$ cat src/rtl/cpu4_pkg.sv
// Shared definitions for the CPU4 data-RAM arbiter.
//   CPU4_AW     : default RAM word-address width
//   CPU4_DW     : default data word width (matches rx / P width)
//   arb_state_t : arbiter FSM state encoding
package cpu4_pkg;

    localparam int CPU4_AW = 8;
    localparam int CPU4_DW = 16;

    typedef enum logic {
        ST_IDLE  = 1'b0,
        ST_ISSUE = 1'b1
    } arb_state_t;

endpackage

$ cat src/rtl/rr_pick2.sv
// Combinational two-way request picker.
//   req0, req1  : pending requests
//   last_winner : port granted by the previous decision
//   rr_en       : 1 = alternate on contention, 0 = port 0 always wins
//   sel         : chosen port (meaningful only when req0 | req1)
module rr_pick2 (
    input  logic req0,
    input  logic req1,
    input  logic last_winner,
    input  logic rr_en,
    output logic sel
);

    always_comb begin
        sel = 1'b0;
        if (req0 && req1) begin
            // On contention the port that did not win last time goes next.
            sel = rr_en ? ~last_winner : 1'b0;
        end else if (req1) begin
            sel = 1'b1;
        end
    end

endmodule

$ cat src/rtl/cpu4_mem_arbiter.sv
// Shares one single-port synchronous data RAM between the CPU4 load/store
// unit (port 0) and the rx capture path (port 1). One access is issued every
// two clocks at most: IDLE picks a winner and latches its request, ISSUE
// drives the RAM for exactly one cycle.
//   clk, rst             : clock, asynchronous active-low reset
//   req*/we*/addr*/wdata*: per-port request, held until the matching gnt
//   gnt0/gnt1            : one-cycle pulse in the cycle the RAM is driven
//   rvalid0/rvalid1      : one-cycle pulse, rdata carries that port's read
//   rdata                : shared read-data bus, holds its last value
//   mem_*                : RAM interface, all zero outside the issue cycle
module cpu4_mem_arbiter
    import cpu4_pkg::*;
#(
    parameter int AW    = CPU4_AW,
    parameter int DW    = CPU4_DW,
    parameter bit RR_EN = 1'b1
) (
    input  logic          clk,
    input  logic          rst,
    input  logic          req0,
    input  logic          req1,
    input  logic          we0,
    input  logic          we1,
    input  logic [AW-1:0] addr0,
    input  logic [AW-1:0] addr1,
    input  logic [DW-1:0] wdata0,
    input  logic [DW-1:0] wdata1,
    output logic          gnt0,
    output logic          gnt1,
    output logic          rvalid0,
    output logic          rvalid1,
    output logic [DW-1:0] rdata,
    output logic          mem_en,
    output logic          mem_we,
    output logic [AW-1:0] mem_addr,
    output logic [DW-1:0] mem_wdata,
    input  logic [DW-1:0] mem_rdata
);

    arb_state_t    state_reg, state_next;
    logic          last_winner_reg, last_winner_next;
    logic          gnt0_reg, gnt0_next;
    logic          gnt1_reg, gnt1_next;
    logic          rvalid0_reg, rvalid0_next;
    logic          rvalid1_reg, rvalid1_next;
    logic          mem_en_reg, mem_en_next;
    logic          mem_we_reg, mem_we_next;
    logic [AW-1:0] mem_addr_reg, mem_addr_next;
    logic [DW-1:0] mem_wdata_reg, mem_wdata_next;
    logic [DW-1:0] rdata_hold_reg, rdata_hold_next;
    logic          sel;
    logic          rd_ret;

    rr_pick2 u_pick (
        .req0        (req0),
        .req1        (req1),
        .last_winner (last_winner_reg),
        .rr_en       (RR_EN),
        .sel         (sel)
    );

    // A read result is on mem_rdata in the cycle after ISSUE; rdata passes it
    // straight through then and otherwise shows the captured copy.
    assign rd_ret = rvalid0_reg | rvalid1_reg;

    always_comb begin
        state_next       = state_reg;
        last_winner_next = last_winner_reg;
        gnt0_next        = 1'b0;
        gnt1_next        = 1'b0;
        rvalid0_next     = 1'b0;
        rvalid1_next     = 1'b0;
        mem_en_next      = 1'b0;
        mem_we_next      = 1'b0;
        mem_addr_next    = '0;
        mem_wdata_next   = '0;
        rdata_hold_next  = rd_ret ? mem_rdata : rdata_hold_reg;

        unique case (state_reg)
            ST_IDLE: begin
                if (req0 || req1) begin
                    // The mem_* registers double as the latched request, so
                    // a requester dropping req during ISSUE has no effect.
                    state_next       = ST_ISSUE;
                    last_winner_next = sel;
                    gnt0_next        = ~sel;
                    gnt1_next        = sel;
                    mem_en_next      = 1'b1;
                    mem_we_next      = sel ? we1 : we0;
                    mem_addr_next    = sel ? addr1 : addr0;
                    mem_wdata_next   = sel ? wdata1 : wdata0;
                end
            end
            ST_ISSUE: begin
                state_next   = ST_IDLE;
                rvalid0_next = ~mem_we_reg & gnt0_reg;
                rvalid1_next = ~mem_we_reg & gnt1_reg;
            end
            default: state_next = ST_IDLE;
        endcase
    end

    always_ff @(posedge clk or negedge rst) begin
        if (!rst) begin
            state_reg       <= ST_IDLE;
            last_winner_reg <= 1'b1;
            gnt0_reg        <= 1'b0;
            gnt1_reg        <= 1'b0;
            rvalid0_reg     <= 1'b0;
            rvalid1_reg     <= 1'b0;
            mem_en_reg      <= 1'b0;
            mem_we_reg      <= 1'b0;
            mem_addr_reg    <= '0;
            mem_wdata_reg   <= '0;
            rdata_hold_reg  <= '0;
        end else begin
            state_reg       <= state_next;
            last_winner_reg <= last_winner_next;
            gnt0_reg        <= gnt0_next;
            gnt1_reg        <= gnt1_next;
            rvalid0_reg     <= rvalid0_next;
            rvalid1_reg     <= rvalid1_next;
            mem_en_reg      <= mem_en_next;
            mem_we_reg      <= mem_we_next;
            mem_addr_reg    <= mem_addr_next;
            mem_wdata_reg   <= mem_wdata_next;
            rdata_hold_reg  <= rdata_hold_next;
        end
    end

    assign gnt0      = gnt0_reg;
    assign gnt1      = gnt1_reg;
    assign rvalid0   = rvalid0_reg;
    assign rvalid1   = rvalid1_reg;
    assign mem_en    = mem_en_reg;
    assign mem_we    = mem_we_reg;
    assign mem_addr  = mem_addr_reg;
    assign mem_wdata = mem_wdata_reg;
    assign rdata     = rd_ret ? mem_rdata : rdata_hold_reg;

endmodule

$ cat config.mk
export PLATFORM = ihp-sg13g2
export DESIGN_NAME = cpu4_mem_arbiter
export DESIGN_NICKNAME = d
export VERILOG_FILES = /design/src/rtl/cpu4_pkg.sv /design/src/rtl/rr_pick2.sv /design/src/rtl/cpu4_mem_arbiter.sv
export SDC_FILE = /design/constraint.sdc
export NUM_CORES = 1
export LEC_CHECK = 0
export BUFFER_PORTS_ARGS = -buffer_cell sg13g2_buf_2
export CAP_MARGIN = 30
export CORE_MARGIN = 24
export CORE_UTILIZATION = 30
export CTS_CLUSTER_SIZE = 5
export DETAILED_ROUTE_END_ITERATION = 10
export GPL_ROUTABILITY_DRIVEN = 0
export SYNTH_ARGS = -nofsm -noshare
export SYNTH_HDL_FRONTEND = slang
export SYNTH_SLANG_ARGS = --single-unit
$ cat constraint.sdc
create_clock -name clk -period 0.8 [get_ports clk]
set_input_delay 0.12 -clock clk [delete_from_list [all_inputs] [get_ports clk]]
set_output_delay 0.12 -clock clk [all_outputs]
set_load 0.01 [all_outputs]
After elaboration in Yosys (flattened, before gate mapping)
Cells that the tools add are included.
{ "op_classes": {"n_bitwise": 7, "reduce_logical": 3, "n_mux": 21} }
{ "op_table": {"columns": ["operator", "n"], "rows": [
  ["$mux 16", 4],
  ["$mux 8", 3],
  ["$mux 1", 13],
  ["$not 1->1", 4],
  ["$and 1x1->1", 2],
  ["$pmux 1 s2", 1],
  ["$reduce_and 2->1", 1],
  ["$logic_and 1x1->1", 1],
  ["$logic_or 1x1->1", 1],
  ["$or 1x1->1", 1]
]} }
{ "totals": {"ff_bits": 48, "inputBits": 70, "out_inout_bits": 46} }

Logic depth before layout (Yosys ltp)
Gate-level depths: netlist of the first run.
{ "depth": {"word_depth": 5, "depth_mapped": 5} }

Cells and area by module
Synthesis of the first run repeated with hierarchy kept, for this count alone.
{ "unflattened": {"cells_unflattened": 163, "area_unflattened_um2": 3514.5} }
{ "modules_own_cells": {"columns": ["module", "instances", "seq_area_each_um2", "area_per_inst_um2", "cells_each"], "rows": [
  ["cpu4_mem_arbiter", 1, 2302.5, 3485.5, 160],
  ["rr_pick2", 1, 0.0, 29.0, 3]
]} }

Worst setup path before layout of the first run
OpenSTA, ideal clock, no wires.
{ "synth_timing": {"kind": "register to register", "startpoint": "register rvalid0_reg (netlist: rvalid0)", "endpoint": "register rdata_hold_reg[10]", "path_buffers": 1, "synth_period_minus_slack_ns": 0.802, "slack_ns": -0.002, "required_ns": 0.668, "arrival_ns": 0.670, "path_stages_with_launch": 4, "path_cell_list": "dfrbpq_1 -> nor2_2 -> buf_8 -> mux2_1"} }
{ "synth_between": {"elab_chain_len": 2} }
{ "synth_rtl": {"columns": ["element", "line_no", "source"], "rows": [
  ["from (decl)", "cpu4_mem_arbiter.sv:44", "logic rvalid0_reg, rvalid0_next;"],
  ["from (signal assigned)", "cpu4_mem_arbiter.sv:121", "rvalid0_reg <= rvalid0_next;"],
  ["$or 1x1->1", "cpu4_mem_arbiter.sv:64", "assign rd_ret = rvalid0_reg | rvalid1_reg;"],
  ["$mux 16", null, null],
  ["via rdata[10]", "cpu4_mem_arbiter.sv:32", "output logic [DW-1:0] rdata,"],
  ["to (signal assigned)", "cpu4_mem_arbiter.sv:127", "rdata_hold_reg <= rdata_hold_next;"],
  ["to (decl)", "cpu4_mem_arbiter.sv:50", "logic [DW-1:0] rdata_hold_reg, rdata_hold_next;"]
]} }
The timed path passes the listed nets, and every way through them passes these cells.
A chain may end at the register's enable or synchronous reset.

Worst setup path in the final report of the first run
{ "layout_timing": {"startpoint": "register rvalid1_reg (netlist: rvalid1)", "endpoint": "output port rdata[7]"} }
{ "layout_between": {"elab_chain_len": 2} }
{ "layout_rtl": {"columns": ["element", "line_no", "source"], "rows": [
  ["from (decl)", "cpu4_mem_arbiter.sv:45", "logic rvalid1_reg, rvalid1_next;"],
  ["from (signal assigned)", "cpu4_mem_arbiter.sv:122", "rvalid1_reg <= rvalid1_next;"],
  ["$or 1x1->1", "cpu4_mem_arbiter.sv:64", null],
  ["$mux 16", "cpu4_mem_arbiter.sv:139", "assign rdata = rd_ret ? mem_rdata : rdata_hold_reg;"],
  ["to (decl)", "cpu4_mem_arbiter.sv:32", null]
]} }
No other way between the ends.

==> run metrics, run 1 <==
HPWL Detailed=between 7000 and 8000 µm; result of the run=finished with violations; Gate power share=between 20% and 30%; maximum fanout along the worst path=8; total count of max-transition violations in the final report=0; leakage power of the design=between 400 and 500 nW; multi-input combinational cell area=about 1100 µm²; category of the most critical setup path=register to output pin; Num CTS Buffers=9; clock root buffer=buf_4; Die Y=approximately 160 µm; total global routing track utilization=approximately 5.2%; Gate Count Post-Synth=approximately 170; total nets after synthesis=approximately 240; Achievable Freq=~990 MHz; Int Pwr=about 5.4 mW; number of hold violations in the final report=0; post-synthesis instance area=3585 µm²; worst-case setup margin in the final layout=-208.8 ps; average cell area after synthesis=21.47 µm²; final setup vio count=18; Die ar.=24750 µm²; unrepaired setup endpoints after global routing=true; clock input transition at the sequential cells of the worst setup and hold paths=50 ps; critical path buffer and inverter count=2; main flop type after synthesis=dfrbpq_1; core area=~12000 µm²; number of global-route vias before repair=1868; total net switching power=1.357 mW; MaxCap Viol Count=0; DR vias/cell=about 5.1; fillers=~690; highest ir drop seen on vdd=roughly 13 mV; part of the cycle the worst path needs=126.1%; worst stage delay on the critical path=190 ps; # IOs=around 120; average detailed-routed wire length per instance=28.26 µm; die width=between 150 and 200 µm; antenna violations before repair=0; Cell variety after synth=16; utilization after layout=46.43%; Clock Skew=3.325 ps; remaining number of nets flagged by the antenna check after routing=0; length of routed wiring on Metal2=~5200 µm; Metal3 Wirelength=about 4300 µm; NumNets Final=between 400 and 500; leading post-synthesis cells by cell area=dfrbpq_1 64%, mux2_1 8.1%, nand4_1 7.6%; Setup Total Neg Slack=-3214 ps; Warnings, synthesis=1; number of max-fanout violations in the final report=0; actual transition at the worst max-transition pin=~200 ps; placed instance count=302; synthesized flop and latch total=47; Arrival @ worst endpoint=about 890 ps; Iteration-0 DRC Markers=62; largest net degree at the start of global routing=9; Power Dens Cells=about 1300 nW/µm²; overflow left after global routing=0; largest area contributor in the synthesized netlist=dfrbpq_1; via count of the routed design=about 1700; count of antenna diodes in the layout=0; worst hold slack=roughly 57 ps; clock latency on the worst-skew pair=between 200 and 250 ps; post-route DRC violation count=0; fraction of layout instances using a drive strength above 1=a little under half; Synth top area share=64.22%; sort of element at the end of the critical path=output pin; non-filler instance count after layout=approximately 340; Final Critical Period=between 1000 and 1500 ps; detailed-routed wire length on Metal4=between 100 and 150 µm; master of the slowest instance on the critical path=dfrbpq_2; deepest level of the CTS H-tree=3; largest delay contributor family on the critical path=buffers and inverters; Flop pwr share=between 50 and 60%; total detailed-routing wirelength=9579 µm; path class of the lowest-slack min-delay path=input pin to register; clock net sink count=47; Row Count=28; first-pass GRT wire length=roughly 14000 µm; Worst EP required=680 ps; share of synthesized area occupied by flip-flops and latches=~64%; starting density of the core=31.09%; Port Buffers=approximately 120; net switching share of the total power=20.14%; element type at the critical path start=register; most frequent cell after synthesis=dfrbpq_1; chain of cells forming the critical path=nor2_2 > buf_8 > mux2_1 > buf_2; tapcell count=0; buffer levels on the longest clock path=2; clock tree from TritonCTS=built; Pre-Repair DR Iteration Count=4; top cell types by occurrence after synthesis=47 x dfrbpq_1, 27 x nand2_1, 26 x o21ai_1; Area growth, synth to finish=49.34%; violations in the final reports=setup timing; area of all sequential standard cells=~2300 µm²; clock network power share=14.8%; worst slew slack as a fraction of its limit=between 90% and 100%
worst reg2reg max path, stage by stage (launching register included):
cell and delay, ps:
dfrbpq_2 190, nor2_2 100, buf_8 110, mux2_1 170
buf_1 70, buf_1 60
cell type report:
class | count | share of cell area (%)
clock buffers | 15 | 3.253
repair buffers | 169 | 32.63
clock inverters | 1 | 0.1017
multi-input cells | 106 | 20.70
inverters | 1 | 0.2033
flip-flops and latches | 47 | 43.10
logic make-up (layout without fill, tap and decap cells):
logic type	after synthesis	after routing	share of synthesized area, %
muxes	16	16	8.097
buffers and inverters	14	186	4.858
DFF	47	47	64.22
AOI/OAI and AO/OA	26	26	6.579
and+or+nand+nor	64	64	16.24
timing repair:
item / in CTS / in global routing
pin swaps: 1 / 9
endpoints found under the hold margin: 0 / 0
gates resized for setup: 0 / 12
setup buffers: 16 / 6
hold buffers: 0 / 0
endpoints found under the setup margin: 23 / 41
cells in the final DEF, fill, tap and decap left out:
master and count:
nand2b_2 1, and2_1 2, inv_1 1, mux2_1 16
nor2_2 1, dfrbpq_1 44, nand2_1 27, inv_4 1
buf_2 118, nor2_1 3, nand2b_1 1, dfrbpq_2 3
nand4_1 25, nor2b_1 2, buf_4 13, nand2_2 2
buf_1 36, o21ai_1 26, buf_8 17
layer usage:
metal / global-route usage (%) / share of wire [%] / vias to the layer above
Metal5: 0 / 0 / -
Metal4: 0.1493 / 1.3 / 0
Metal3: 8.372 / 45 / 14
Metal2: 12.80 / 54 / 756
Metal1: - / - / 973
worst paths after layout:
check	start	to	slack (ps)	cells past startpoint
min in group asynchronous	rst	rvalid0$_DFF_PN0_	140	1
setup reg to reg	rvalid1$_DFF_PN0_	rdata_hold_reg[7]$_DFF_PN0_	-10	5
hold / removal	wdata0[6]	mem_wdata[6]$_DFF_PN0_	60	3
max in group asynchronous	rst	rdata_hold_reg[9]$_DFF_PN0_	380	2
setup / recovery	rvalid1$_DFF_PN0_	rdata[7]	-210	4
hold reg to reg	mem_en$_DFF_PN0_	mem_en$_DFF_PN0_	280	1
through the flow:
| stage | instance area, µm² | total power, mW | setup slack [ps] |
|---|---|---|---|
| floorplan | 3587 | 4.728 | 4.583 |
| global placement | 4930 | 5.552 | 27.49 |
| detailed placement | 4930 | 5.572 | -9.310 |
| CTS | 5225 | 6.707 | -228.0 |
| global route | 5354 | 7.078 | -285.0 |
| finish | 5354 | 6.738 | -208.8 |
power groups by stage:
stage          sequential [mW]  combinational (mW)  clock, mW
2_1_floorplan             4.07               0.659          0
3_3_place_gp              4.04                1.52          0
3_5_place_dp              4.05                1.53          0
4_1_cts                   4.00                1.66       1.04
5_1_grt                   4.05                1.89       1.14
6_report                  4.02                1.72      0.996
Power figures use the tool's default switching activity.
==> inputs of run 2 (changes only) <==
Clock period 0.8 ns to 0.95 ns, I/O delays scaled along.
==> run 2 against run 1 <==
  * Die area unchanged
  * Global-route usage increased by 0.073 points
  * Non-clock buffer count decreased by 6
  * The flow still finishes with violations (setup timing)
  * Utilization decreased by 2.6 points
  * Worst hold slack improved by 20 ps
  * Highest routed layer unchanged
  * Largest cell class unchanged
  * Critical path type unchanged
  * First-iteration DRC count increased by 4.8%
  * Wire length increased by 2.0%
  * Sequential power decreased by 16%
  * Final cell count decreased by 3.5%
  * Critical path depth unchanged
==> run metrics, run 2 (synthesis gave the netlist of run 1 again) <==
result of the run=finished with violations; violations in the final reports=setup timing; most frequent standard cell in the layout excluding fill and tap cells=buf_2; leakage power of the design=432.1 nW; worst-case setup margin in the final layout=-112.1 ps; worst-case reg-to-reg path depth=5; leading cell types in the layout, fill and taps excluded=120 x buf_2, 45 x dfrbpq_1, 36 x buf_1, 27 x nand2_1, 26 x o21ai_1; worst slew slack as a fraction of its limit=a little over 90%; detailed-routed wire length on Metal4=slightly below 80 µm; remaining number of nets flagged by the antenna check after routing=0; number of global-route vias before repair=1842; # IOs=between 100 and 150; origin of the worst min-delay path=wdata0[10]; clock input transition at the sequential cells of the worst setup and hold paths=around 40 ps; HPWL Detailed=8118 µm; clock latency on the worst-skew pair=approximately 230 ps; Final Critical Period=roughly 1100 ps; pre-CTS setup slack=around 91 ps; antenna violations before repair=0; NumNets Final=around 400; Finished Cell Area=5049 µm²; non-filler instance count after layout=approximately 330; Row Count=28; sort of element at the end of the critical path=output pin; worst hold slack=76.82 ps; multi-input combinational cell area=1109 µm²; final setup vio count=16; Power Dens Cells=around 1100 nW/µm²; unrepaired setup endpoints after global routing=true; area of all sequential standard cells=between 2000 and 2500 µm²; highest ir drop seen on vdd=~9.9 mV; category of the most critical setup path=register to output pin; Setup Total Neg Slack=-1443 ps; Iteration-0 DRC Markers=65; fraction of layout instances using a drive strength above 1=between 40% and 50%; DR vias/cell=5.269; core area=roughly 12000 µm²; path class of the lowest-slack min-delay path=input pin to register; part of the cycle the worst path needs=111.8%; hold-fix buffer count after cts=0; utilization after layout=between 40% and 50%; Power Total=about 5.5 mW; Area growth, synth to finish=40.84%; Achievable Freq=about 940 MHz; tapcell count=0; Arrival @ worst endpoint=roughly 900 ps; via count of the routed design=around 1700; Worst EP required=between 800 and 900 ps; clock net sink count=between 40 and 50; buffer levels on the longest clock path=2; fillers=722; Num CTS Buffers=9; maximum fanout along the worst path=8; clock root buffer=buf_4; total count of max-transition violations in the final report=0; length of routed wiring on Metal2=around 5700 µm; Pre-Repair DR Iteration Count=4; deepest level of the CTS H-tree=3; actual transition at the worst max-transition pin=about 180 ps; MaxCap Viol Count=0; Die Y=between 150 and 200 µm; first-pass GRT wire length=about 14000 µm; end point of the most critical hold path=mem_wdata[10]$_DFF_PN0_; post-route DRC violation count=0; Clock Skew=approximately 3.2 ps; die width=between 150 and 200 µm; Hold Path Stages=3; dpl cell area=4754 µm²; largest net degree at the start of global routing=9; Die ar.=approximately 25000 µm²; total detailed-routing wirelength=about 9800 µm; starting density of the core=between 30% and 40%; number of hold violations in the final report=0; Metal3 Wirelength=4035 µm; overflow left after global routing=0; element type at the critical path start=register; number of max-fanout violations in the final report=0; Reg2Reg Capture Point=rdata_hold_reg[7]$_DFF_PN0_; clock tree from TritonCTS=built; Port Buffers=between 100 and 150; average detailed-routed wire length per instance=29.89 µm; worst reg2reg setup slack=110 ps; critical register-to-register path startpoint=rvalid0$_DFF_PN0_; count of antenna diodes in the layout=0; total global routing track utilization=under 10%; placed instance count=298
[run 2: layout make-up]
class,instances,area share [%]
clock buffers,9,2.587
clock inverters,1,0.1078
inverters,1,0.2156
multi-input cells,106,21.95
flip-flops and latches,47,45.67
repair buffers,163,29.46
[run 2: repair_timing]
action	in CTS	in global routing
gates resized for setup	2	3
setup endpoints to repair	16	18
pin swaps	1	2
setup buffers	12	7
[run 2: critical path: stages, from the launching register on]
cell	delay, ps
dfrbpq_2	190
nor2_2	110
buf_8	120
mux2_1	180
buf_2	100
[run 2: where the power goes]
part           internal (mW)  total [mW]  switching (mW)
clock network          0.351       0.763           0.411
logic                  0.703        1.33           0.631
registers               3.30        3.39          0.0939
total                   4.35        5.49            1.14
[run 2: routing by layer]
layer	track usage (%)	share of wire [%]	vias up
Metal1	-	-	949
Metal2	14.04	58	757
Metal3	7.796	41	17
Metal4	0	0.81	0
Metal5	0	0	-
[run 2: worst max-delay path by stage]
stage / cells past startpoint / to / slack (ps) / startpoint
2_1_floorplan: 3 / rdata[10] / 140 / rvalid0$_DFF_PN0_
6_report: 4 / rdata[7] / -110 / rvalid0$_DFF_PN0_
4_1_cts: 4 / rdata[14] / -120 / rvalid1$_DFF_PN0_
5_1_grt: 4 / rdata[9] / -180 / rvalid0$_DFF_PN0_
3_5_place_dp: 5 / mem_wdata[9]$_DFF_PN0_ / 90 / mem_en$_DFF_PN0_
3_3_place_gp: 4 / rdata[4] / 130 / rvalid0$_DFF_PN0_
==> inputs of run 3 (changes only) <==
Settings changed: CORE_MARGIN 24 to unset.
==> run 3 against run 2 <==
  * The flow still finishes with violations (setup timing)
  * Sequential power about the same
  * Final cell count grew 4.0%
  * Critical endpoint is now rdata[12]
  * Clock skew up 1.8 ps
  * First-iteration DRC count rose by 54%
  * Die area is 16% lower
  * Wire length down 7.3%
  * Utilization rose by 1.0 points
  * Cell area up 2.4%
  * Combinational power increased by 5%
  * Fmax rose by 0.66%
  * Largest power group unchanged
  * Sequential share of layout area fell by 1.1 points
  * Global-route usage up 0.62 points
==> run metrics, run 3 (synthesis gave the netlist of run 1 again) <==
result of the run=finished with violations; violations in the final reports=setup timing; Gate power share=about 25%; die width=around 140 µm; Pre-Repair DR Iteration Count=4; clock input transition at the sequential cells of the worst setup and hold paths=50 ps; placed instance count=approximately 300; number of hold violations in the final report=0; antenna violations before repair=0; number of global-route vias before repair=around 1900; clock root buffer=buf_4; average detailed-routed wire length per instance=26.64 µm; worst-case reg-to-reg path depth=4; clock net sink count=47; total net switching power=roughly 1.1 mW; tapcell count=0; Arrival @ worst endpoint=roughly 910 ps; worst-case setup margin in the final layout=-105.2 ps; worst slew slack as a fraction of its limit=between 90% and 100%; HPWL Detailed=around 7400 µm; category of the most critical setup path=register to output pin; path class of the lowest-slack min-delay path=input pin to register; core area=about 12000 µm²; total global routing track utilization=just under 6%; Num CTS Buffers=9; highest ir drop seen on vdd=13.54 mV; fraction of layout instances using a drive strength above 1=a little over two fifths; Hold Path Stages=3; Port Buffers=about 120; Achievable Freq=about 950 MHz; leakage power of the design=around 430 nW; sort of element at the end of the critical path=output pin; clock network power share=between 10 and 15%; Worst EP required=~810 ps; number of max-fanout violations in the final report=0; via count of the routed design=1800; largest net degree at the start of global routing=9; Final Critical Period=around 1100 ps; hold-fix buffer count after cts=0; Int Pwr=4.409 mW; net switching share of the total power=between 20% and 30%; non-filler instance count after layout=between 300 and 400; Die ar.=20830 µm²; most frequent standard cell in the layout excluding fill and tap cells=buf_2; # IOs=116; Row Count=28; count of antenna diodes in the layout=0; unrepaired setup endpoints after global routing=true; overflow left after global routing=0; utilization after layout=between 40 and 50%; part of the cycle the worst path needs=111.1%; Area growth, synth to finish=44.18%; DR vias/cell=5.294; remaining number of nets flagged by the antenna check after routing=0; leading cell types in the layout, fill and taps excluded=121 x buf_2, 48 x buf_1, 45 x dfrbpq_1, 27 x nand2_1, 26 x o21ai_1; first-pass GRT wire length=around 14000 µm; actual transition at the worst max-transition pin=~200 ps; NumNets Final=~400; final setup vio count=16; Flop pwr share=around 61%; Clock Skew=4.978 ps; starting density of the core=31.09%; total count of max-transition violations in the final report=0; clock latency on the worst-skew pair=between 200 and 250 ps; total detailed-routing wirelength=9057 µm; maximum fanout along the worst path=8; buffer levels on the longest clock path=2; deepest level of the CTS H-tree=3; Die Y=144.3 µm; clock tree from TritonCTS=built; MaxCap Viol Count=0; post-route DRC violation count=0; Iteration-0 DRC Markers=100; element type at the critical path start=register; Power Dens Cells=1070 nW/µm²
run 3: cell count changes in the layout (fill, tap and decap cells not counted):
cell / delta
buf_8: +3
inv_4: -1
buf_4: -3
inv_2: +1
buf_1: +12
buf_2: +1
run 3: final cells by class:
class / count / area, µm²
timing repair buffer: 176 / 1611
inverter: 1 / 7.258
clock buffer: 9 / 130.6
fill: 718 / 6363
clock inverter: 1 / 5.443
multi-input combinational: 106 / 1109
sequential: 47 / 2306
run 3: path summary, 6_finish.rpt:
check,from,to,slack [ps]
worst min register to register,gnt0$_DFF_PN0_,rvalid0$_DFF_PN0_,280
max in group asynchronous,rst,rdata_hold_reg[11]$_DFF_PN0_,520
min in group asynchronous,rst,rdata_hold_reg[3]$_DFF_PN0_,160
worst min-delay path,addr0[4],mem_addr[4]$_DFF_PN0_,70
worst max-delay path,rvalid0$_DFF_PN0_,rdata[12],-110
worst max register to register,last_winner_reg$_DFFE_PN1P_,mem_wdata[14]$_DFF_PN0_,80
run 3: power groups by stage:
stage | clock network (mW) | logic [mW] | registers (mW)
4_1_cts | 0.792 | 1.32 | 3.38
3_3_place_gp | 0 | 1.20 | 3.40
3_5_place_dp | 0 | 1.21 | 3.41
6_report | 0.759 | 1.39 | 3.38
2_1_floorplan | 0 | 0.555 | 3.43
5_1_grt | 0.864 | 1.54 | 3.40
run 3: critical path: stages (launching register included):
cell	delay, ps
dfrbpq_2	190
nor2_2	110
buf_8	120
mux2_1	170
buf_2	90
run 3: through the flow:
stage / power [mW] / hold WS, ps / cell area [µm²] / setup TNS [ps] / setup slack, ps
final: 5.529 / 74.74 / 5169 / -1454 / -105.2
after global routing: 5.807 / 54.74 / 5169 / -2521 / -169.9
after CTS: 5.494 / 62.10 / 5095 / -1519 / -101.7
after detailed placement: 4.622 / 269.8 / 4837 / 0 / 111.7
after global placement: 4.599 / 265.3 / 4837 / 0 / 115.6
after floorplan: 3.981 / 239.5 / 3585 / 0 / 137.5
run 3: repair_timing:
action	in CTS	in global routing
setup endpoints to repair	15	16
gates resized for setup	3	1
pin swaps	1	1
setup buffers	14	10
run 3: metal layers:
metal	part of all wire (%)	vias to the layer above	wire length, µm	GRT usage, %
Metal5	0	-	0	0
Metal4	2.7	0	246	0.3506
Metal3	43	36	3897	8.878
Metal2	54	785	4913	15.16
Metal1	-	979	-	-
